===== config.mk =====
export PLATFORM = asap7
export DESIGN_NAME = seq_divider_16bit
export DESIGN_NICKNAME = d
export VERILOG_FILES = /design/src/rtl/seq_divider_16bit.sv
export SDC_FILE = /design/constraint.sdc
export NUM_CORES = 1
export LEC_CHECK = 0
export BUFFER_PORTS_ARGS = -buffer_cell BUFx2_ASAP7_75t_R
export CAP_MARGIN = 20
export CORE_MARGIN = 1
export CORE_UTILIZATION = 55
export CORNER = BC
export DETAILED_ROUTE_END_ITERATION = 16
export PLACE_DENSITY = 0.75
export SLEW_MARGIN = 10
export SYNTH_ARGS = -nofsm -noshare
export SYNTH_HDL_FRONTEND = slang
export SYNTH_SLANG_ARGS = --single-unit

===== constraint.sdc =====
# times in ps, capacitances in fF
create_clock -name clk -period 320 [get_ports clk]
set_clock_uncertainty 20 [all_clocks]
set_input_delay 16 -clock clk [delete_from_list [all_inputs] [get_ports clk]]
set_output_delay 16 -clock clk [all_outputs]
set_load 0.5 [all_outputs]

===== src/rtl/seq_divider_16bit.sv =====
// -----------------------------------------------------------------------------
// seq_divider_16bit
//
// Sequential unsigned restoring divider. One quotient bit is produced per
// clock, MSB first, so a division takes WIDTH cycles in RUN. A single DONE
// cycle follows. A zero divisor skips RUN and goes straight to DONE with a
// saturated quotient.
//
// Ports
//   clk          : single clock, rising edge
//   rst_n        : asynchronous active-low reset
//   start        : division request, honoured only while idle
//   dividend     : unsigned dividend, captured with an accepted start
//   divisor      : unsigned divisor, captured with an accepted start
//   busy         : high while iterations run
//   done         : one-cycle pulse, results valid
//   quotient     : registered quotient (all ones on divide by zero)
//   remainder    : registered remainder (dividend on divide by zero)
//   div_by_zero  : registered flag, divisor of last completed op was zero
// -----------------------------------------------------------------------------
module seq_divider_16bit #(
    parameter int unsigned WIDTH = 16
) (
    input  logic             clk,
    input  logic             rst_n,
    input  logic             start,
    input  logic [WIDTH-1:0] dividend,
    input  logic [WIDTH-1:0] divisor,
    output logic             busy,
    output logic             done,
    output logic [WIDTH-1:0] quotient,
    output logic [WIDTH-1:0] remainder,
    output logic             div_by_zero
);

    localparam int unsigned    CW   = (WIDTH > 1) ? $clog2(WIDTH) : 1;
    localparam logic [CW-1:0]  LAST = CW'(WIDTH - 1);

    typedef enum logic [1:0] {
        IDLE = 2'd0,
        RUN  = 2'd1,
        DONE = 2'd2
    } state_e;

    state_e state_q, state_d;

    // Working registers. acc holds the dividend, which shifts out at the MSB
    // while quotient bits shift in at the LSB; after WIDTH iterations it
    // holds the full quotient.
    logic [WIDTH-1:0] acc_q, acc_d;
    logic [WIDTH-1:0] rem_q, rem_d;
    logic [WIDTH-1:0] dvs_q, dvs_d;
    logic [CW-1:0]    cnt_q, cnt_d;

    // Result registers, written only on the edge that enters DONE.
    logic [WIDTH-1:0] quo_res_q, quo_res_d;
    logic [WIDTH-1:0] rem_res_q, rem_res_d;
    logic             dbz_q, dbz_d;

    logic             accept;
    logic             divisor_zero;
    logic [WIDTH:0]   shifted;
    logic [WIDTH+1:0] trial;
    logic             borrow;
    logic             q_bit;
    logic [WIDTH-1:0] rem_next;
    logic [WIDTH-1:0] acc_next;
    logic             unused_trial_bit;

    assign accept       = (state_q == IDLE) && start;
    assign divisor_zero = (divisor == '0);

    // One restoring step: bring in the next dividend bit, trial-subtract the
    // divisor over WIDTH+1 bits and look at the borrow out.
    assign shifted  = {rem_q, acc_q[WIDTH-1]};
    assign trial    = {1'b0, shifted} - {2'b00, dvs_q};
    assign borrow   = trial[WIDTH+1];
    assign q_bit    = ~borrow;
    assign rem_next = borrow ? shifted[WIDTH-1:0] : trial[WIDTH-1:0];
    assign acc_next = {acc_q[WIDTH-2:0], q_bit};

    // When no borrow occurs the difference is below the divisor, so bit
    // WIDTH of the difference is always zero and carries no information.
    assign unused_trial_bit = trial[WIDTH];

    // -------------------------------------------------------------------------
    // FSM: state register
    // -------------------------------------------------------------------------
    always_ff @(posedge clk or negedge rst_n) begin
        if (!rst_n) begin
            state_q <= IDLE;
        end else begin
            state_q <= state_d;
        end
    end

    // -------------------------------------------------------------------------
    // FSM: next-state logic
    // -------------------------------------------------------------------------
    always_comb begin
        state_d = state_q;
        unique case (state_q)
            IDLE: begin
                if (start) begin
                    state_d = divisor_zero ? DONE : RUN;
                end
            end
            RUN: begin
                if (cnt_q == LAST) begin
                    state_d = DONE;
                end
            end
            DONE: begin
                state_d = IDLE;
            end
            default: begin
                state_d = IDLE;
            end
        endcase
    end

    // -------------------------------------------------------------------------
    // FSM: outputs
    // -------------------------------------------------------------------------
    always_comb begin
        busy = (state_q == RUN);
        done = (state_q == DONE);
    end

    assign quotient    = quo_res_q;
    assign remainder   = rem_res_q;
    assign div_by_zero = dbz_q;

    // -------------------------------------------------------------------------
    // Datapath next-state
    // -------------------------------------------------------------------------
    always_comb begin
        acc_d     = acc_q;
        rem_d     = rem_q;
        dvs_d     = dvs_q;
        cnt_d     = cnt_q;
        quo_res_d = quo_res_q;
        rem_res_d = rem_res_q;
        dbz_d     = dbz_q;

        if (accept) begin
            acc_d = dividend;
            rem_d = '0;
            dvs_d = divisor;
            cnt_d = '0;
            // Divide by zero completes on this same edge.
            if (divisor_zero) begin
                quo_res_d = '1;
                rem_res_d = dividend;
                dbz_d     = 1'b1;
            end
        end else if (state_q == RUN) begin
            acc_d = acc_next;
            rem_d = rem_next;
            cnt_d = cnt_q + CW'(1);
            if (cnt_q == LAST) begin
                // Results are taken from the final step's combinational
                // outputs so they land on the edge that enters DONE.
                quo_res_d = acc_next;
                rem_res_d = rem_next;
                dbz_d     = 1'b0;
                cnt_d     = '0;
            end
        end
    end

    // -------------------------------------------------------------------------
    // Datapath registers
    // -------------------------------------------------------------------------
    always_ff @(posedge clk or negedge rst_n) begin
        if (!rst_n) begin
            acc_q     <= '0;
            rem_q     <= '0;
            dvs_q     <= '0;
            cnt_q     <= '0;
            quo_res_q <= '0;
            rem_res_q <= '0;
            dbz_q     <= 1'b0;
        end else begin
            acc_q     <= acc_d;
            rem_q     <= rem_d;
            dvs_q     <= dvs_d;
            cnt_q     <= cnt_d;
            quo_res_q <= quo_res_d;
            rem_res_q <= rem_res_d;
            dbz_q     <= dbz_d;
        end
    end

endmodule


==> results of run 1 <==
-- cell usage in the layout (no fill, tap or decap), drive strengths merged, types with 7 or more instances in the layout --
master	n
AND3	21
OR4	9
DFFASRHQN	87
AO221	11
XNOR2	22
AO21	51
AND4	13
INV	77
OAI21	7
NAND2	22
AOI22	19
OAI22	15
AO22	7
OR3	36
OA21	28
TIEHI	87
BUF	246
OA211	20
AND2	32
OR2	17
NOR2	19
AO32	9
-- tightest hold or removal path: cells and delay by family --
| kind | cells | cell delay (ps) |
|---|---|---|
| buffers and inverters | 3 | 37 |
| AO/OA/AOI/OAI | 2 | 32 |
-- cells by family after synthesis --
| kind of cell | after synthesis | synth area share [%] |
|---|---|---|
| buf+inv | 105 | 7.12 |
| flops | 87 | 40.8 |
| other cells | 1 | 0.0541 |
| xor+xnor | 26 | 5.17 |
| compound gates | 180 | 26.1 |
| fa+ha+maj | 5 | 0.901 |
| simple gates | 174 | 19.9 |
-- power breakdown --
| group | total (W) | internal [W] | switching (W) | leakage, nW |
|---|---|---|---|---|
| Sequential | 0.000890 | 0.000720 | 0.000170 | 10.4 |
| Combinational | 0.00256 | 0.00139 | 0.00117 | 44.5 |
| Clock | 0.000282 | 0.000118 | 0.000164 | 1.54 |
-- sequential cells by signal (all words and copies together), names as in the netlist --
name / flops
div_by_zero: 1
state_q: 2
acc_q: 16
cnt_q: 4
quotient: 16
remainder: 16
dvs_q: 16
rem_q: 16
-- layer usage --
metal / GRT usage [%] / part of all wire (%)
M7: 0 / 0
M6: 0 / 0
M5: 3.46 / 3.2
M4: 2.49 / 12
M3: 26.0 / 51
M2: 28.3 / 33
-- area by class of cell --
type                       instances  area, um^2  area share, %
tap                               88        2.57           2.45
clock inverter                     5        1.01          0.961
sequential                        87        33.0           31.5
clock buffer                      11        1.33           1.27
tie                               87        3.81           3.63
timing repair buffer             235        17.6           16.8
inverter                          74        3.24           3.09
multi-input combinational        385        42.2           40.3
-- final timing paths --
check,end,cells after the start,slack (ps)
setup / recovery,remainder[8],9,10
hold / removal,remainder[14],5,2
setup reg to reg,remainder[8],9,10
hold reg to reg,div_by_zero,1,19
max in group asynchronous,rem_q[15],5,233
min in group asynchronous,acc_q[1],6,3
-- through the flow --
stage	cell area (um^2)	hold WS (ps)	std cells	util [%]	setup WS, ps
global route	105	0.530	972	72.9	2.61
floorplan	84.7	-20.9	664	-	15.5
finish	105	2.27	972	72.9	9.60
CTS	105	0.120	971	72.8	12.2
global placement	91.9	11.7	812	63.9	19.2
detailed placement	91.9	11.7	812	63.9	16.5
==> key figures, run 1 <==
Layout
  – Share of cells above drive strength 1: 44.6%
  – Layout fillers: 706
  – Syn-to-layout area delta: 29.4%
  – Ant. Diodes: 0
  – Net count, final: 915

STA
  – Final period utilization: 97.0%
  – Fin Setup TNS: 0 ps
  – Final min period: 310 ps
  – Final Hold Fails: 0
  – Unrepaired setup endpoints after global routing: false
  – Worst-Margin Slew: 149 ps
  – Slew Viols, Final: 0
  – Final setup viols: 0
  – Fmax: 3.22 GHz
  – Slew headroom: 53.4%

Worst setup path
  – WP data arrival: 327 ps
  – Cell family with most CP delay: simple AND/OR/NAND/NOR gates
  – CP bufs+invs: 1
  – Max FO, Critical Path: 13
  – Setup crit start kind: flop
  – Required time at the worst-slack endpoint: 337 ps
  – Critical path class: flop to flop
  – CP Capture Type: flop
  – Worst r2r src: dvs_q[3]
  – Slowest stage cell, crit path: DFFASRHQNx1
  – Max stage delay on crit path: 53 ps
  – CP cell instances: XNOR2x2, OA211x2, OA31x2, OR4x2, AO21x2, NAND2x2, BUFx3, AND4x1, OR3x1
  – Beginning of the critical path: dvs_q[3]

Clocking
  – CTS tree: done
  – Clock latency on the worst-skew pair: 51 ps
  – Number of CTS-inserted buffers: 9
  – Post-CTS Hold Buffers: 143
  – Clock sinks: 87
  – Setup Buffers After CTS: 0
  – H-tree levels: 3
  – Clock transition at path regs: 22 ps
  – Clock buffer depth: 2
  – CTS Root Cell: BUFx4
  – CTS resizes: 0

Route
  – Routed length on M2: 654 um
  – DR iter-0 viols: 153
  – DR WL M3: 1.02 mm
  – M4 Routed Length: 247 um
  – Vias after detailed routing: 6955
  – Routed WL per cell: 2.04 um
  – Final wirelength: 1.98 mm
  – Router iterations before antenna repair: 4
  – Drt drc: 0
  – Final ANT Viol Nets: 0
  – Vias/cell: 7.16

Synthesis
  – Prevailing post-synth register cell: DFFASRHQNx1
  – FF+latch count, synth: 87
  – Async SR Flop Fraction: 100%
  – Syn avg cell area: 0.140 um^2
  – Netlist cell types: 43
  – Leading area contributor after synthesis: DFFASRHQNx1
  – Synth top area cells: DFFASRHQNx1, AO21x1, XNOR2x2
  – Cells after Synth: 578
  – Synth Warn #: 1
  – Post-Synthesis Cell Area: 80.9 um^2
  – Most frequent cells after synthesis: DFFASRHQNx1, INVx1, AO21x1
  – Seq/Total Area, Yosys: 40.8%
  – Synth top area share: 40.8%
  – Most numerous cell in the Yosys netlist: DFFASRHQNx1

GRT
  – Largest net degree at the start of global routing: 47
  – GRT overflow: 0
  – Global-route wire length before repair: 3.13 mm
  – Tot GR Track Use: 12.4%
  – Vias in the first global route: 6412

Pwr
  – IR drop worst, VDD: 9740 uV
  – PnR Total Power: 0.00373 W
  – Pleak: 56.4 nW
  – Power per cell area: 35700 nW/um^2

Die
  – Core footprint: 144 um^2
  – Initial Util: 56.3%
  – FP Rows: 44
  – Die width: 14.1 um
  – I/O pin cnt: 70
  – Die area: 200 um^2
  – Die height: 14.1 um

Place
  – IO buf count: 69
  – RD Place Congestion: 0.570
  – Post-DP HPWL: 1.37 mm

Flow run
  – Max Cap Viol: 0

Worst hold path
  – Worst min-delay path category: primary input to flop
  – Hold path start: dividend[14]

Outcome
  – Status: complete, no violations
(Power assumes the default switching activity.)
==> inputs of run 2 (changes only) <==
--- a/config.mk
+++ b/config.mk
@@ -8,10 +8,10 @@
 export BUFFER_PORTS_ARGS = -buffer_cell BUFx2_ASAP7_75t_R
 export CAP_MARGIN = 20
 export CORE_MARGIN = 1
-export CORE_UTILIZATION = 55
+export CORE_UTILIZATION = 54
 export CORNER = BC
 export DETAILED_ROUTE_END_ITERATION = 16
-export PLACE_DENSITY = 0.75
+export PLACE_DENSITY = 0.77
 export SLEW_MARGIN = 10
 export SYNTH_ARGS = -nofsm -noshare
 export SYNTH_HDL_FRONTEND = slang
==> constraint.sdc (replaced) <==
# times in ps, capacitances in fF
create_clock -name clk -period 263 [get_ports clk]
set_clock_uncertainty 20 [all_clocks]
set_input_delay 13.15 -clock clk [delete_from_list [all_inputs] [get_ports clk]]
set_output_delay 13.15 -clock clk [all_outputs]
set_load 0.5 [all_outputs]
==> run 2 against run 1 <==
The run now ends with negative setup slack unresolved. Combinational power rose by 45%. Total power rose by 36%. First-iteration DRC count rose by 43%. Global-route usage rose by 0.80 points. Register-to-register slack got worse by 31 ps. Sequential power rose by 18%. Critical path depth did not move. Via count rose by 6.6%. Routed wire length rose by 7.3%. Worst setup slack got worse by 31 ps. Worst hold slack improved by 1.9 ps. Highest routed layer unchanged.
==> key figures, run 2 (synthesized netlist as in run 1, its figures left out) <==
Die
  – Core footprint: 148 um^2
  – Die height: 14.2 um
  – I/O pin cnt: 70
  – Die area: 203 um^2
  – Initial Util: 54.6%
  – Die width: 14.2 um
  – FP Rows: 45

Place
  – DP Cell Count: 887
  – Pre-CTS setup slack: -20.9 ps
  – Post-DP HPWL: 1.50 mm
  – IO buf count: 69
  – Post-DP Area: 98.8 um^2
  – RD Place Congestion: 0.573

Route
  – Final wirelength: 2.13 mm
  – Drt drc: 0
  – Routed WL per cell: 2.00 um
  – Vias after detailed routing: 7414
  – Vias/cell: 6.97
  – Router iterations before antenna repair: 4
  – Final ANT Viol Nets: 0
  – DR iter-0 viols: 219

Layout
  – Seq. cell area: 33.0 um^2
  – Layout fillers: 678
  – Net count, final: 1005
  – Final Non-Filler Cells: 1063
  – Syn-to-layout area delta: 39.3%
  – Most frequent cells in the layout: BUFx2, BUFx3, DFFASRHQNx1, TIEHIx1, INVx1
  – Layout Utilization: 76.0%
  – Design area: 113 um^2
  – Multi-input gate area: 42.3 um^2
  – Ant. Diodes: 0
  – Most common cell after layout, fill and taps aside: BUFx2
  – Share of cells above drive strength 1: 50.1%

STA
  – Final Hold Fails: 0
  – Worst-Margin Slew: 148 ps
  – Unrepaired setup endpoints after global routing: true
  – Fmax: 3.52 GHz
  – Slew headroom: 53.8%
  – Slew Viols, Final: 0
  – Final WS setup: -21.3 ps
  – Final period utilization: 108%
  – Final min period: 284 ps
  – Final setup viols: 32

GRT
  – Largest net degree at the start of global routing: 65
  – GRT overflow: 0
  – Tot GR Track Use: 13.2%
  – Global-route wire length before repair: 3.37 mm
  – Vias in the first global route: 7043

Clocking
  – CTS Root Cell: BUFx4
  – Clock sinks: 87
  – Clock buffer depth: 2
  – CTS tree: done
  – Number of CTS-inserted buffers: 9
  – Clock transition at path regs: 22 ps
  – Clock latency on the worst-skew pair: 50 ps
  – H-tree levels: 3

Worst setup path
  – CP Capture Type: flop
  – Critical path class: flop to flop
  – Max FO, Critical Path: 5
  – Setup crit start kind: flop
  – R2R setup slack: -21 ps
  – Reg2Reg Depth: 9
  – Required time at the worst-slack endpoint: 279 ps
  – WP data arrival: 301 ps
  – Worst R2R End: rem_q[0]
  – Beginning of the critical path: rem_q[9]
  – Worst r2r src: rem_q[9]

Pwr
  – Power per cell area: 44900 nW/um^2
  – IR drop worst, VDD: 14800 uV
  – PnR Total Power: 0.00506 W
  – Pleak: 64.1 nW

Flow run
  – Max Cap Viol: 0

Worst hold path
  – Worst hold path cell count: 6
  – Worst min-delay path category: primary input to flop
  – Hold Path End: dvs_q[15]
  – Hold path start: divisor[15]

Outcome
  – Failing checks: negative setup slack
  – Status: finished, violations left
[run 2: changes by cell type in the layout (fill, tap and decap cells not counted), sizes merged]
cell / delta
CKINVDC: -1
INV: +1
BUF: +89
[run 2: how the worst max path moves through the flow]
stage                          endpoint  slack (ps)  depth (start not counted)
after floorplan           remainder[10]         -37                          9
after global placement    remainder[13]         -18                          9
after detailed placement      rem_q[15]         -21                          9
after CTS                  remainder[8]         -20                          9
after global routing      remainder[12]         -26                         10
final                          rem_q[0]         -21                          9
[run 2: critical path, cell delays in order, from the launching register on]
cell and delay, ps:
DFFASRHQNx1 53, INVx1 18, AO22x1 25, AO32x1 27
OR3x1 27, AO21x2 28, BUFx6f 17, AND3x1 13
XNOR2x2 21, AO32x1 18
[run 2: per-layer routing]
layer  wire (um)  track usage [%]  part of all wire (%)
M3          1110             28.3                    52
M2           676             29.1                    32
M7             0                0                     0
M5            83             3.96                   3.9
M6             0                0                     0
M4           261             2.84                    12
[run 2: repair_timing]
item / in CTS / in global routing
pin swaps: 19 / 23
cloned: 0 / 1
resized for setup: 3 / 5
setup endpoints to repair: 33 / 36
setup buffers: 7 / 5
hold buffers: 146 / 2
hold endpoints to repair: 90 / 2
[run 2: stage by stage]
step / hold WS, ps / TNS [ps]
finish: 4.14 / -523
detailed placement: 7.34 / -423
global placement: 6.66 / -362
global route: 2.22 / -655
CTS: 0.177 / -447
floorplan: -23.8 / -791
[run 2: where the power goes]
group | leakage (nW) | total (W) | internal [W] | switching, W
Clock | 1.14 | 0.000297 | 0.000103 | 0.000194
Sequential | 10.4 | 0.00105 | 0.000876 | 0.000178
Combinational | 52.6 | 0.00371 | 0.00212 | 0.00159
Total | 64.1 | 0.00506 | 0.00310 | 0.00196
[run 2: final cells by class]
type | instances | share of cell area (%)
multi-input combinational | 385 | 37.6
sequential | 87 | 29.3
timing repair buffer | 325 | 23.1
tie | 87 | 3.38
inverter | 74 | 2.88
tap | 90 | 2.33
clock buffer | 10 | 0.879
clock inverter | 5 | 0.647
==> inputs of run 3 (changes only) <==
--- a/config.mk
+++ b/config.mk
@@ -5,6 +5,7 @@
 export SDC_FILE = /design/constraint.sdc
 export NUM_CORES = 1
 export LEC_CHECK = 0
+export ABC_AREA = 1
 export BUFFER_PORTS_ARGS = -buffer_cell BUFx2_ASAP7_75t_R
 export CAP_MARGIN = 20
 export CORE_MARGIN = 1
==> run 3 against run 2 <==
The flow finishes with violations (negative hold slack). Register-to-register slack better by 21 ps. Area after synthesis is 6.9% higher. Via count is 12% lower. Fmax is 8.1% higher. Critical endpoint is now div_by_zero.
==> key figures, run 3 <==
GRT
  – Global-route wire length before repair: 2.95 mm
  – GRT overflow: 0
  – Vias in the first global route: 6219
  – Tot GR Track Use: 10.8%
  – Largest net degree at the start of global routing: 51

Place
  – RD Place Congestion: 0.553
  – Post-DP HPWL: 1.33 mm
  – DP Cell Count: 907
  – IO buf count: 69

Route
  – Vias after detailed routing: 6561
  – DR iter-0 viols: 108
  – Vias/cell: 6.20
  – Routed WL per cell: 1.73 um
  – Final wirelength: 1.83 mm
  – Router iterations before antenna repair: 7
  – Drt drc: 0
  – Final ANT Viol Nets: 0

Layout
  – Net count, final: 998
  – Ant. Diodes: 0
  – Most frequent cells in the layout: BUFx2, NOR2x1, INVx1, DFFASRHQNx1, TIEHIx1
  – Share of cells above drive strength 1: 41.7%
  – Layout fillers: 798
  – Syn-to-layout area delta: 29.4%
  – Most common cell after layout, fill and taps aside: BUFx2
  – Final Non-Filler Cells: 1059

Synthesis
  – Synth top area cells: DFFASRHQNx1, NOR2x1, AOI21x1
  – Post-Synthesis Cell Area: 86.5 um^2
  – Synth top area share: 38.1%
  – Synth Warn #: 1
  – Netlist cell types: 34
  – Syn avg cell area: 0.134 um^2
  – Most frequent cells after synthesis: NOR2x1, INVx1, DFFASRHQNx1
  – Prevailing post-synth register cell: DFFASRHQNx1
  – Async SR Flop Fraction: 100%
  – Cells after Synth: 646
  – Most numerous cell in the Yosys netlist: NOR2x1
  – Seq/Total Area, Yosys: 38.1%
  – FF+latch count, synth: 87
  – Leading area contributor after synthesis: DFFASRHQNx1

Clocking
  – Clock transition at path regs: 22 ps
  – Clock buffer depth: 2
  – Clock sinks: 87
  – Clock latency on the worst-skew pair: 50 ps
  – H-tree levels: 3
  – CTS Root Cell: BUFx4
  – CTS tree: done
  – Number of CTS-inserted buffers: 9

Worst setup path
  – WP data arrival: 288 ps
  – R2R setup slack: 0.04 ps
  – Worst R2R End: div_by_zero
  – Required time at the worst-slack endpoint: 288 ps
  – Critical path class: flop to flop
  – Worst r2r src: cnt_q[1]
  – Setup crit start kind: flop
  – Reg2Reg Depth: 10
  – Max FO, Critical Path: 32
  – CP Capture Type: flop

STA
  – Slew headroom: 63.4%
  – Final min period: 263 ps
  – Final setup viols: 0
  – Fmax: 3.80 GHz
  – Unrepaired setup endpoints after global routing: true
  – Slew Viols, Final: 0
  – Hold WS: -3.53 ps
  – Final period utilization: 100%
  – Final Hold Fails: 3
  – Worst-Margin Slew: 117 ps

Worst hold path
  – Worst min-delay path category: primary input to asynchronous set/reset pin

Outcome
  – Failing checks: negative hold slack
  – Status: finished, violations left

Die
  – Initial Util: 55.4%
  – I/O pin cnt: 70
  – Die height: 14.7 um
  – Die width: 14.7 um
  – Die area: 215 um^2
  – Core footprint: 156 um^2
  – FP Rows: 46

Flow run
  – Max Cap Viol: 0
run 3: cell types whose count changed after synthesis, moves of 17 or more:
cell / previous run / this run
OR3x1: 36 / 0
OA211x2: 20 / 0
INVx1: 74 / 92
AOI21x1: 4 / 61
NOR2x1: 19 / 105
AOI22x1: 19 / 1
AND3x1: 21 / 2
OAI21x1: 7 / 24
NOR2x2: 0 / 25
run 3: layout make-up:
class	count	area [um^2]	area share [%]
clock inverter	4	0.627	0.560
timing repair buffer	250	19.5	17.4
tap	92	2.68	2.40
clock buffer	12	1.56	1.39
sequential	87	33.0	29.4
tie	87	3.81	3.40
multi-input combinational	423	46.0	41.1
inverter	104	4.80	4.28
run 3: stage by stage:
step                setup WS, ps  TNS [ps]  hold WS (ps)  util [%]  area [um^2]
floorplan                  -2.70     -44.3         -23.8         -         90.4
global placement            2.16         0          9.06      63.6         99.5
detailed placement         -1.03     -1.03          9.27      63.6         99.5
finish                    0.0414         0         -3.53      71.7          112
CTS                         1.00         0         0.829      70.9          111
global route               -5.42     -63.3        0.0918      71.7          112
run 3: what timing repair did:
action,4_1_cts,5_1_grt
endpoints found under the setup margin,3,31
hold buffers,120,1
hold endpoints to repair,79,1
setup buffers,5,10
pin swaps,0,16
gates resized for setup,0,3
run 3: worst max-delay path: stages (launching register included):
cell and delay [ps]:
DFFASRHQNx1 49, NOR2x1 13, AND2x2 16, INVx1 10
OR4x1 25, AND2x2 15, INVx1 10, AND2x4 21
INVx1 10, BUFx6f 20, AO22x1 32
run 3: cells by family (layout without fill, tap and decap cells):
logic type / count (synthesis) / count (layout) / synth area share, %
other: 1 / 87 / 0.0505
buffers and inverters: 135 / 370 / 8.80
XOR/XNOR: 29 / 29 / 5.46
AND/OR/NAND/NOR: 229 / 229 / 26.2
adder cells (fa/ha/maj): 1 / 1 / 0.236
flip-flops: 87 / 87 / 38.1
AO/OA/AOI/OAI: 164 / 164 / 21.2
run 3: layer usage:
| metal | vias to the layer above | GRT usage (%) | wire length (um) |
|---|---|---|---|
| M5 | 2 | 1.82 | 32 |
| M6 | 0 | 0 | 4 |
| M4 | 40 | 2.68 | 191 |
| M3 | 374 | 22.6 | 931 |
| M2 | 3585 | 25.3 | 670 |
| M7 | - | 0 | 0 |
| M1 | 2560 | - | - |
run 3: worst max path at each step:
stage / start / cells past startpoint / slack (ps) / to
final: cnt_q[1] / 10 / 0.04 / div_by_zero
after CTS: acc_q[15] / 12 / 1 / rem_q[12]
after global placement: dvs_q[1] / 11 / 2 / rem_q[12]
after global routing: acc_q[15] / 13 / -5 / rem_q[14]
after detailed placement: dvs_q[1] / 11 / -1 / rem_q[12]
after floorplan: rem_q[5] / 12 / -3 / rem_q[3]
Power of run 3 is left out: the tool's default activity adds up to more than one toggle a clock period on the data nets, which glitch-free logic cannot reach.
